[src/rtl/rf_wb_arbiter_if.sv]
// Register-file write-back bus: two producer request channels (ALU, LSU)
// plus the single register-file write port driven by the arbiter.
// master = producers / register file side, slave = rf_wb_arbiter.
interface rf_wb_arbiter_if #(
  parameter int REG_ADDR_WIDTH = 5,
  parameter int REG_DATA_WIDTH = 32
);
  logic                      alu_valid;
  logic                      alu_ready;
  logic [REG_ADDR_WIDTH-1:0] alu_addr;
  logic [REG_DATA_WIDTH-1:0] alu_data;
  logic                      lsu_valid;
  logic                      lsu_ready;
  logic [REG_ADDR_WIDTH-1:0] lsu_addr;
  logic [REG_DATA_WIDTH-1:0] lsu_data;
  logic [REG_ADDR_WIDTH-1:0] wr_addr;
  logic [REG_DATA_WIDTH-1:0] wr_data;
  logic                      write_back_en;
  logic                      busy;

  modport master (
    output alu_valid, alu_addr, alu_data, lsu_valid, lsu_addr, lsu_data,
    input  alu_ready, lsu_ready, wr_addr, wr_data, write_back_en, busy
  );

  modport slave (
    input  alu_valid, alu_addr, alu_data, lsu_valid, lsu_addr, lsu_data,
    output alu_ready, lsu_ready, wr_addr, wr_data, write_back_en, busy
  );
endinterface

[src/rtl/rf_wb_arbiter.sv]
// Write-back scheduler for the register file's single write port.
// ALU and LSU requests are buffered in per-source FIFOs (FIFO_DEPTH each),
// writes to x0 are swallowed at the input, and FIFO heads are granted
// round-robin, one registered write per clock.
// Optional macro RF_WB_STATS_EN adds saturating wb_count / x0_drop_count.
module rf_wb_arbiter #(
  parameter int REG_ADDR_WIDTH = 5,
  parameter int REG_DATA_WIDTH = 32,
  parameter int FIFO_DEPTH     = 2
) (
  input  logic           clk,
  input  logic           rst_n,
  rf_wb_arbiter_if.slave bus
`ifdef RF_WB_STATS_EN
  ,
  output logic [15:0]    wb_count,
  output logic [15:0]    x0_drop_count
`endif
);
  localparam int PTR_W = (FIFO_DEPTH > 1) ? $clog2(FIFO_DEPTH) : 1;
  localparam int CNT_W = $clog2(FIFO_DEPTH + 1);
  localparam logic [CNT_W-1:0] FULL_CNT = CNT_W'(FIFO_DEPTH);
  localparam logic [CNT_W-1:0] CNT_ONE  = CNT_W'(1);
  localparam logic [PTR_W-1:0] PTR_ONE  = PTR_W'(1);
  localparam logic SRC_ALU = 1'b0;
  localparam logic SRC_LSU = 1'b1;

  // Source index 0 = ALU, 1 = LSU
  logic [1:0]                in_valid_s;
  logic [REG_ADDR_WIDTH-1:0] in_addr_s [2];
  logic [REG_DATA_WIDTH-1:0] in_data_s [2];
  logic [1:0]                ready_s, accept_s, push_s, pop_s, nonempty_s;

  logic [REG_ADDR_WIDTH-1:0] addr_mem_r [2][FIFO_DEPTH];
  logic [REG_DATA_WIDTH-1:0] data_mem_r [2][FIFO_DEPTH];
  logic [PTR_W-1:0]          wr_ptr_r [2];
  logic [PTR_W-1:0]          rd_ptr_r [2];
  logic [CNT_W-1:0]          count_r  [2];

  logic                      last_grant_r;
  logic                      grant_valid_s;
  logic                      grant_src_s;
  logic [REG_ADDR_WIDTH-1:0] head_addr_s;
  logic [REG_DATA_WIDTH-1:0] head_data_s;

  logic [REG_ADDR_WIDTH-1:0] wr_addr_r;
  logic [REG_DATA_WIDTH-1:0] wr_data_r;
  logic                      wb_en_r;

  assign in_valid_s   = {bus.lsu_valid, bus.alu_valid};
  assign in_addr_s[0] = bus.alu_addr;
  assign in_addr_s[1] = bus.lsu_addr;
  assign in_data_s[0] = bus.alu_data;
  assign in_data_s[1] = bus.lsu_data;

  // Per-source handshake flags; ready depends on the registered count only
  always_comb begin
    ready_s    = 2'b00;
    accept_s   = 2'b00;
    push_s     = 2'b00;
    nonempty_s = 2'b00;
    for (int i = 0; i < 2; i++) begin
      ready_s[i]    = (count_r[i] != FULL_CNT);
      accept_s[i]   = in_valid_s[i] & ready_s[i];
      push_s[i]     = accept_s[i] & (in_addr_s[i] != {REG_ADDR_WIDTH{1'b0}});
      nonempty_s[i] = (count_r[i] != {CNT_W{1'b0}});
    end
  end

  // Round-robin grant: on contention the source that did not win last time goes
  always_comb begin
    grant_valid_s = 1'b0;
    grant_src_s   = SRC_ALU;
    case (nonempty_s)
      2'b11: begin
        grant_valid_s = 1'b1;
        grant_src_s   = (last_grant_r == SRC_ALU) ? SRC_LSU : SRC_ALU;
      end
      2'b01: begin
        grant_valid_s = 1'b1;
        grant_src_s   = SRC_ALU;
      end
      2'b10: begin
        grant_valid_s = 1'b1;
        grant_src_s   = SRC_LSU;
      end
      default: begin
        grant_valid_s = 1'b0;
        grant_src_s   = SRC_ALU;
      end
    endcase
  end

  assign pop_s       = {grant_valid_s & grant_src_s, grant_valid_s & ~grant_src_s};
  assign head_addr_s = addr_mem_r[grant_src_s][rd_ptr_r[grant_src_s]];
  assign head_data_s = data_mem_r[grant_src_s][rd_ptr_r[grant_src_s]];

  // FIFO storage; contents are only meaningful under a valid count, so no reset
  always_ff @(posedge clk) begin
    for (int i = 0; i < 2; i++) begin
      if (push_s[i]) begin
        addr_mem_r[i][wr_ptr_r[i]] <= in_addr_s[i];
        data_mem_r[i][wr_ptr_r[i]] <= in_data_s[i];
      end
    end
  end

  // FIFO pointers and occupancy; simultaneous push and pop leaves count unchanged
  always_ff @(posedge clk or negedge rst_n) begin
    if (!rst_n) begin
      for (int i = 0; i < 2; i++) begin
        wr_ptr_r[i] <= {PTR_W{1'b0}};
        rd_ptr_r[i] <= {PTR_W{1'b0}};
        count_r[i]  <= {CNT_W{1'b0}};
      end
    end else begin
      for (int i = 0; i < 2; i++) begin
        if (push_s[i]) wr_ptr_r[i] <= wr_ptr_r[i] + PTR_ONE;
        if (pop_s[i])  rd_ptr_r[i] <= rd_ptr_r[i] + PTR_ONE;
        case ({push_s[i], pop_s[i]})
          2'b10:   count_r[i] <= count_r[i] + CNT_ONE;
          2'b01:   count_r[i] <= count_r[i] - CNT_ONE;
          default: count_r[i] <= count_r[i];
        endcase
      end
    end
  end

  // Registered write port; address/data hold their last value when idle
  always_ff @(posedge clk or negedge rst_n) begin
    if (!rst_n) begin
      wr_addr_r    <= {REG_ADDR_WIDTH{1'b0}};
      wr_data_r    <= {REG_DATA_WIDTH{1'b0}};
      wb_en_r      <= 1'b0;
      last_grant_r <= SRC_LSU;
    end else if (grant_valid_s) begin
      wr_addr_r    <= head_addr_s;
      wr_data_r    <= head_data_s;
      wb_en_r      <= 1'b1;
      last_grant_r <= grant_src_s;
    end else begin
      wb_en_r      <= 1'b0;
    end
  end

  assign bus.alu_ready     = ready_s[0];
  assign bus.lsu_ready     = ready_s[1];
  assign bus.wr_addr       = wr_addr_r;
  assign bus.wr_data       = wr_data_r;
  assign bus.write_back_en = wb_en_r;
  assign bus.busy          = (|nonempty_s) | wb_en_r;

`ifdef RF_WB_STATS_EN
  logic [1:0]  drop_s;
  logic [16:0] x0_next_s;
  logic [15:0] wb_cnt_r;
  logic [15:0] x0_cnt_r;

  // Accepted beats addressed to x0; both sources may drop in the same cycle
  always_comb begin
    drop_s = 2'b00;
    for (int i = 0; i < 2; i++) begin
      drop_s[i] = accept_s[i] & (in_addr_s[i] == {REG_ADDR_WIDTH{1'b0}});
    end
    x0_next_s = {1'b0, x0_cnt_r} + {16'h0000, drop_s[0]} + {16'h0000, drop_s[1]};
  end

  // Saturating statistics counters
  always_ff @(posedge clk or negedge rst_n) begin
    if (!rst_n) begin
      wb_cnt_r <= 16'h0000;
      x0_cnt_r <= 16'h0000;
    end else begin
      if (wb_en_r && (wb_cnt_r != 16'hFFFF)) wb_cnt_r <= wb_cnt_r + 16'h0001;
      else                                   wb_cnt_r <= wb_cnt_r;
      if (x0_next_s[16]) x0_cnt_r <= 16'hFFFF;
      else               x0_cnt_r <= x0_next_s[15:0];
    end
  end

  assign wb_count      = wb_cnt_r;
  assign x0_drop_count = x0_cnt_r;
`endif
endmodule

[src/flat_wrapper.sv]
// flat-port wrapper written by rule: the top's interface ports become plain ports
module rf_wb_arbiter_flat 
#(
  parameter int REG_ADDR_WIDTH = 5,
  parameter int REG_DATA_WIDTH = 32,
  parameter int FIFO_DEPTH     = 2
)
  (clk, rst_n, bus_alu_valid, bus_alu_addr, bus_alu_data, bus_lsu_valid, bus_lsu_addr, bus_lsu_data, bus_alu_ready, bus_lsu_ready, bus_wr_addr, bus_wr_data, bus_write_back_en, bus_busy);
  rf_wb_arbiter_if #(.REG_ADDR_WIDTH(REG_ADDR_WIDTH), .REG_DATA_WIDTH(REG_DATA_WIDTH)) bus_i ();
  input  logic clk;
  input  logic rst_n;
  input wire logic [$bits(bus_i.alu_valid)-1:0] bus_alu_valid;
  input wire logic [$bits(bus_i.alu_addr)-1:0] bus_alu_addr;
  input wire logic [$bits(bus_i.alu_data)-1:0] bus_alu_data;
  input wire logic [$bits(bus_i.lsu_valid)-1:0] bus_lsu_valid;
  input wire logic [$bits(bus_i.lsu_addr)-1:0] bus_lsu_addr;
  input wire logic [$bits(bus_i.lsu_data)-1:0] bus_lsu_data;
  output wire logic [$bits(bus_i.alu_ready)-1:0] bus_alu_ready;
  output wire logic [$bits(bus_i.lsu_ready)-1:0] bus_lsu_ready;
  output wire logic [$bits(bus_i.wr_addr)-1:0] bus_wr_addr;
  output wire logic [$bits(bus_i.wr_data)-1:0] bus_wr_data;
  output wire logic [$bits(bus_i.write_back_en)-1:0] bus_write_back_en;
  output wire logic [$bits(bus_i.busy)-1:0] bus_busy;
  assign bus_i.alu_valid = bus_alu_valid;
  assign bus_i.alu_addr = bus_alu_addr;
  assign bus_i.alu_data = bus_alu_data;
  assign bus_i.lsu_valid = bus_lsu_valid;
  assign bus_i.lsu_addr = bus_lsu_addr;
  assign bus_i.lsu_data = bus_lsu_data;
  assign bus_alu_ready = bus_i.alu_ready;
  assign bus_lsu_ready = bus_i.lsu_ready;
  assign bus_wr_addr = bus_i.wr_addr;
  assign bus_wr_data = bus_i.wr_data;
  assign bus_write_back_en = bus_i.write_back_en;
  assign bus_busy = bus_i.busy;
  rf_wb_arbiter #(.REG_ADDR_WIDTH(REG_ADDR_WIDTH), .REG_DATA_WIDTH(REG_DATA_WIDTH), .FIFO_DEPTH(FIFO_DEPTH)) u_core (.clk(clk), .rst_n(rst_n), .bus(bus_i));
endmodule
[config.mk]
export PLATFORM = ihp-sg13g2
export DESIGN_NAME = rf_wb_arbiter_flat
export DESIGN_NICKNAME = d
export VERILOG_FILES = /design/src/rtl/rf_wb_arbiter_if.sv /design/src/rtl/rf_wb_arbiter.sv /design/src/flat_wrapper.sv
export SDC_FILE = /design/constraint.sdc
export NUM_CORES = 1
export LEC_CHECK = 0
export BUFFER_PORTS_ARGS = -buffer_cell sg13g2_buf_2
export CELL_PAD_IN_SITES_DETAIL_PLACEMENT = 1
export CELL_PAD_IN_SITES_GLOBAL_PLACEMENT = 2
export CORE_UTILIZATION = 42
export CTS_CLUSTER_DIAMETER = 150
export DETAILED_ROUTE_END_ITERATION = 7
export GPL_TIMING_DRIVEN = 1
export PLACE_DENSITY_LB_ADDON = 0.2
export SYNTH_ARGS = -nofsm -noshare
export SYNTH_HDL_FRONTEND = slang
export SYNTH_SLANG_ARGS = --single-unit
[constraint.sdc]
create_clock -name clk -period 1.2 [get_ports clk]
set_input_delay 0.18 -clock clk [delete_from_list [all_inputs] [get_ports clk]]
set_output_delay 0.18 -clock clk [all_outputs]
set_load 0.1 [all_outputs]
==> results of run 1 <==
==> synthesized netlist by cell type (2+ instances only) <==
library cell  number  area, um^2
dfrbpq_1         195        9553
mux2_1           176        3193
inv_1             45       244.9
a21oi_1           40       362.9
nor2b_1           39       353.8
nor3_1            39       353.8
a221oi_1          38       551.6
buf_8             16       377.4
buf_1             13       94.35
buf_2             13       117.9
mux2_2             9       179.6
nand2_1            8       58.06
buf_4              5       72.58
nor2_1             5       36.29
o21ai_1            5       45.36
nand3_1            4       36.29
buf_16             3       136.1
and2_1             2       18.14
nand2b_1           2       18.14
nand4_1            2       21.77
or2_1              2       18.14
xnor2_1            2       29.03
==> layout make-up <==
cell class	count	area, um^2	area share, %
clock inverter	3	16.33	0.07633
inverter	45	248.6	1.162
timing repair buffer	290	3562	16.65
clock buffer	49	1504	7.031
tie	148	1074	5.021
multi-input combinational	382	5429	25.38
sequential	195	9560	44.69
==> stage by stage <==
step	util, %	worst slack [ns]	power [uW]
after global routing	56.94	-0.08501	32950
after detailed placement	50.03	-0.06650	25390
after global placement	50.03	-0.02881	24990
final	56.94	0.0006408	31470
after floorplan	-	-0.09457	22440
after CTS	56.41	-0.09280	31610
==> repair_timing <==
action,in CTS,in global routing
hold buffers,49,6
setup buffers,6,9
endpoints found under the setup margin,3,88
pin swaps,4,7
hold endpoints to repair,89,7
resized for setup,11,6
==> state kept, by name, summed over array words and instances (netlist names) <==
register,cells
u_core.data_mem_r,128
u_core.bus.write_back_en,1
u_core.count_r,4
u_core.bus.wr_addr,5
u_core.rd_ptr_r,2
u_core.wr_ptr_r,2
u_core.bus.wr_data,32
u_core.last_grant_r,1
u_core.addr_mem_r,20
==> kinds of logic after synthesis <==
group,after synthesis
DFF,195
buffers and inverters,95
and+or+nand+nor,109
other,1
muxes,185
xor gates and xnor gates,3
AOI/OAI and AO/OA,85
==> routing by layer <==
layer	GRT usage, %	up-vias
Metal5	0	-
Metal2	20.60	2714
Metal4	0	0
Metal3	12.36	37
Metal1	-	3288
==> cell usage in the layout, fill, tap and decap left out, types with 5 or more instances in the layout <==
| master | synthesis | routed |
|---|---|---|
| mux2_1 | 176 | 176 |
| buf_16 | 3 | 22 |
| nor2b_1 | 39 | 39 |
| buf_1 | 13 | 64 |
| o21ai_1 | 5 | 5 |
| a21oi_1 | 40 | 39 |
| a221oi_1 | 38 | 38 |
| dfrbpq_1 | 195 | 191 |
| inv_1 | 45 | 46 |
| buf_2 | 13 | 131 |
| nand2_1 | 8 | 8 |
| buf_8 | 16 | 60 |
| nor3_1 | 39 | 38 |
| dlygate4sd3_1 | 0 | 55 |
| mux2_2 | 9 | 9 |
| tiehi | 1 | 148 |
| buf_4 | 5 | 7 |
==> report_power, final <==
| part | switching [uW] | internal, uW | total [uW] |
|---|---|---|---|
| Combinational | 5690 | 5180 | 10900 |
| Clock | 1970 | 3960 | 5930 |
| Sequential | 1180 | 13500 | 14700 |
| Total | 8840 | 22600 | 31500 |
==> how the worst max path moves through the flow <==
stage / startpoint / end / slack (ns)
after detailed placement: bus_alu_addr[3] / u_core.addr_mem_r[0][9] / -0.07
after global placement: bus_alu_addr[3] / u_core.data_mem_r[0][49] / -0.03
after global routing: u_core.count_r[2] / bus_busy / -0.09
final: u_core.count_r[2] / bus_busy / 0.0006
after CTS: u_core.count_r[1] / bus_busy / -0.09
after floorplan: u_core.count_r[0] / bus_busy / -0.09
==> worst reg2reg max path, delay by kind of cell (launching register included) <==
kind | cells | stage delay, ns
AOI/OAI and AO/OA | 2 | 0.24
and+or+nand+nor | 1 | 0.11
buffers and inverters | 4 | 0.43
DFF | 1 | 0.20
==> flow_summary.toml, run 1 <==
[synth]
synthesis.area_per_instance_um2 = 23.78
synth_compound_area_share_pct = 6.178
yosys_warnings = 1
synth-seq-cells = 195
multiplexer_share_of_the_synthesized_area_pct = 21.07
synth_cell_type_count = 32
synth_comb_area_leader = "multiplexers"
synth_flop_cell = "dfrbpq_1"
fraction_of_the_yosys_area_taken_by_sequential_cells_pct = 59.69
synthXorXnorAreaFrac_pct = 0.2721
synthSimpleGateAreaFrac_pct = 6.224
netlist_area_um2 = 16000
synth_cells = 673

[clock_tree]
cts_tree = "built"
cts.clk_slew.worst_paths_ns = 0.03
number_of_h_tree_levels = 5
clk_root_buffer_cell = "buf_8"
clk-insertion-delay-late_ns = 0.38
cts.sinks = 195
cts_buffer_depth = 3
cts_inserted_buffers = 49

[sta]
rsz0062_at_grt = "true"
setup_viol_count_final = 0
finClkSkew_ns = 0.008175
layout_min_cycle_time_ns = 1.199
hold_viol_final = 0
maxClockFrequency_mhz = 833.8
worst_pin_slew_ns = 0.2598
setup_total_negative_slack_ns = 0
hold_slack_ns = 0.01771
report.final.slew_viol_count = 0
fanout_violations = 1
maxSlewHeadroom_pct = 89.64
final.period_utilization_pct = 99.95

[placement]
placed_cell_area_um2 = 18800
dp.cells = 992
port_buffers = 118
finalWeightedCongestion = 0.5027
dp.final_hpwl_um = 24210

[layout]
fillers = 2210
nNetsFinal = 1189
layout.cell_area.non_filler_um2 = 21390
layoutNonFillerInstCount = 1112
drive_gt1_share_pct = 22.12
antennaDiodeCount = 0
syn_to_final_growth_pct = 33.67

[routing]
metal4_wl_um = 256
detail_route.first_pass.iterations = 4
antenna_violating_nets_post_route = 0
route.metal3.wl_um = 13260
topRoutingLayerUsed = "Metal4"
route.detailed.vias_per_inst = 5.431
dr_total_vias = 6039
route.detailed.wl_per_inst_um = 28.38
detailed_route_drc_error_count = 0
dr.first_iter.drc_count = 207
wirelength_metal2_um = 18040
wl_um = 31560

[worst_setup_path]
cp_num_buf_inv = 2
reg2reg_slack_ns = 0.07
worst_r2r_path_depth = 7
crit_arrival_ns = 1.02
worst_path_max_delay_cell = "dfrbpq_2"
reg2reg_to = "u_core.bus.wr_data[27]"
critical_path.max_fanout = 4
worstPathCellList = "nor2_2 -> and2_2 -> buf_8 -> nand2b_2 -> buf_16"
crit_required_ns = 1.02
critical-path-top-delay-family = "simple AND/OR/NAND/NOR gates"
start_kind = "flop"
regToRegStartpoint = "u_core.count_r[2]"
crit_type = "flop to output pin"
cp.depth = 5
crit_path_max_incr_delay_ns = 0.20
cp-end-kind = "output pin"

[floorplan]
floorplan.core_area_um2 = 37570
die_h_um = 230.2
initial_utilization_pct = 42.60
dieArea_um2 = 53000
chipWidth_um = 230.2
top_level_ports = 119
well_tap_cell_count = 0
core.rowCount = 51

[outcome]
run_status = "complete, but fails checks"
violated_checks = "max-fanout violations"

[hold_path]
timing.hold.worst_endpoint = "u_core.data_mem_r[0][47]"
hold_wc_startpoint = "bus_alu_data[15]"
hold_path_class = "input pin to flop"
timing.hold.worst_path_depth = 2

[power]
power_density_nw_per_um2 = 1471
max-vdd-ir-drop_mv = 25.92
p_leak_uw = 1.099

[grt]
gr-total-overflow = 0
groute.usage.overall_pct = 8.036
via_count_of_the_first_global_routing_pass = 6886
grt_antenna_before_repair = 0
pin_count_of_the_biggest_net_entering_global_routing = 17
grt_pass1_wl_um = 48700

[job]
cap_violations = 0
Note: power is estimated with default switching activity, not from simulation.
==> run 2: changes to the inputs <==
--- a/config.mk
+++ b/config.mk
@@ -12,7 +12,7 @@
 export CTS_CLUSTER_DIAMETER = 150
 export DETAILED_ROUTE_END_ITERATION = 7
 export GPL_TIMING_DRIVEN = 1
-export PLACE_DENSITY_LB_ADDON = 0.2
+export PLACE_DENSITY = 0.78
 export SYNTH_ARGS = -nofsm -noshare
 export SYNTH_HDL_FRONTEND = slang
 export SYNTH_SLANG_ARGS = --single-unit
==> run 2 against run 1 <==
Effect of this change: non-clock buffer count up 10; via count up 1.8%; the run still ends with max-fanout violations unresolved; cell area down 0.24%; critical endpoint unchanged; largest power group unchanged; hold slack about the same; largest cell class unchanged; register-to-register slack about the same.
==> flow_summary.toml, run 2 (synthesis results as in run 1) <==
[sta]
finClkSkew_ns = 0.006333
final.period_utilization_pct = 99.51
report.final.slew_viol_count = 0
maxClockFrequency_mhz = 837.4
layout_min_cycle_time_ns = 1.194
fanout_violations = 1
timing.final.ws_setup_ns = 0.005876
rsz0062_at_grt = "true"
setup_viol_count_final = 0
worst_pin_slew_ns = 0.2570
hold_viol_final = 0
maxSlewHeadroom_pct = 89.75

[clock_tree]
cts.sinks = 195
number_of_h_tree_levels = 5
cts.clk_slew.worst_paths_ns = 0.03
cts_inserted_buffers = 49
cts_buffer_depth = 3
clk-insertion-delay-late_ns = 0.37
cts_tree = "built"
clk_root_buffer_cell = "buf_8"

[worst_setup_path]
worst_path_max_delay_cell = "dfrbpq_2"
worstPathCellList = "nor2_2 -> and2_2 -> buf_8 -> nand2b_2 -> buf_16"
start_kind = "flop"
crit_type = "flop to output pin"
crit_required_ns = 1.02
cp-end-kind = "output pin"
crit_arrival_ns = 1.01
crit_path_max_incr_delay_ns = 0.20
critical_path.max_fanout = 4

[floorplan]
initial_utilization_pct = 42.60
chipWidth_um = 230.2
dieArea_um2 = 53000
top_level_ports = 119
floorplan.core_area_um2 = 37570
core.rowCount = 51
well_tap_cell_count = 0
die_h_um = 230.2

[routing]
wl_um = 31600
detail_route.first_pass.iterations = 4
route.metal3.wl_um = 12630
wirelength_metal2_um = 18600
route.detailed.vias_per_inst = 5.480
route.detailed.wl_per_inst_um = 28.16
dr.first_iter.drc_count = 294
dr_total_vias = 6148
metal4_wl_um = 364
detailed_route_drc_error_count = 0
antenna_violating_nets_post_route = 0

[placement]
port_buffers = 118
dp.final_hpwl_um = 24230
finalWeightedCongestion = 0.4755
pre_cts_ws_ns = -0.06402

[power]
max-vdd-ir-drop_mv = 26.02
power_density_nw_per_um2 = 1472
p_leak_uw = 1.093

[job]
cap_violations = 0

[layout]
antennaDiodeCount = 0
fillers = 2240
nNetsFinal = 1199
syn_to_final_growth_pct = 33.35
drive_gt1_share_pct = 21.84
multi_input_area_um2 = 5420
layout.core_utilization_pct = 56.81
leading_cell_type_in_the_layout_fill_and_taps_excluded = "dfrbpq_1"
top_library_cells_by_usage_in_the_layout_fill_and_taps_aside = "dfrbpq_1, mux2_1, tiehi, buf_2, buf_1"
sequential_cell_area_um2 = 9560
largest_register_ff_count = 128

[outcome]
run_status = "complete, but fails checks"
violated_checks = "max-fanout violations"

[grt]
grt_antenna_before_repair = 0
groute.usage.overall_pct = 7.934
via_count_of_the_first_global_routing_pass = 6827
pin_count_of_the_biggest_net_entering_global_routing = 17
grt_pass1_wl_um = 48510
gr-total-overflow = 0

[hold_path]
hold_path_class = "input pin to flop"
## run 2: cell types whose count changed in the layout (fill, tap and decap cells not counted), sizes merged
cell	previous run	this run
buf	284	295
dlygate4sd3	55	54
## run 2: what timing repair did
item / in CTS / in global routing
endpoints found under the setup margin: 18 / 107
gates resized for setup: 10 / 11
setup buffers: 6 / 10
hold buffers: 44 / 10
endpoints found under the hold margin: 73 / 12
pin swaps: 2 / 5
## run 2: area by class of cell
| type | instances | area share, % |
|---|---|---|
| clock buffer | 49 | 7.048 |
| clock inverter | 3 | 0.07651 |
| inverter | 45 | 1.182 |
| multi-input combinational | 382 | 25.39 |
| sequential | 195 | 44.79 |
| tie | 148 | 5.033 |
| timing repair buffer | 300 | 16.48 |
## run 2: routing by layer
| metal | share of wire (%) | vias to the layer above | track usage [%] |
|---|---|---|---|
| Metal1 | - | 3302 | - |
| Metal2 | 59 | 2786 | 21.08 |
| Metal3 | 40 | 60 | 11.52 |
| Metal4 | 1.2 | 0 | 0.1156 |
| Metal5 | 0 | - | 0 |
## run 2: critical path: cells and delay by family, from the launching register on
kind	cells	cell delay [ns]
buf+inv	2	0.18
flops	1	0.20
simple gates	3	0.26
## run 2: where the power goes
group / internal, uW / switching, uW
combinational: 5110 / 5750
sequential: 13500 / 1150
clock: 3960 / 1980
total: 22500 / 8880
## run 2: worst paths after layout
check	start	end	slack, ns	depth (start not counted)
worst max register to register	u_core.count_r[1]	u_core.data_mem_r[1][52]	0.06	7
max in group asynchronous	rst_n	u_core.bus.wr_data[16]	0.40	4
worst min-delay path	bus_alu_data[20]	u_core.data_mem_r[0][52]	0.02	2
worst min register to register	u_core.bus.wr_data[7]	u_core.bus.wr_data[7]	0.30	2
worst max-delay path	u_core.count_r[3]	bus_busy	0.006	5
min in group asynchronous	rst_n	u_core.bus.wr_addr[4]	0.39	2
## run 2: through the flow
step | TNS, ns | hold WS [ns] | instance area, um^2 | power (uW) | std cells
final | 0 | 0.01800 | 21340 | 31420 | 1122
after global routing | -0.1721 | 0.0004616 | 21340 | 32900 | 1122
after CTS | -0.3333 | 0.0004874 | 21050 | 31530 | 1102
after detailed placement | -2.557 | 0.2951 | 18730 | 25320 | 1000
after global placement | -0.5606 | 0.2815 | 18720 | 24870 | 999
after floorplan | -0.09457 | 0.2680 | 17080 | 22440 | 820
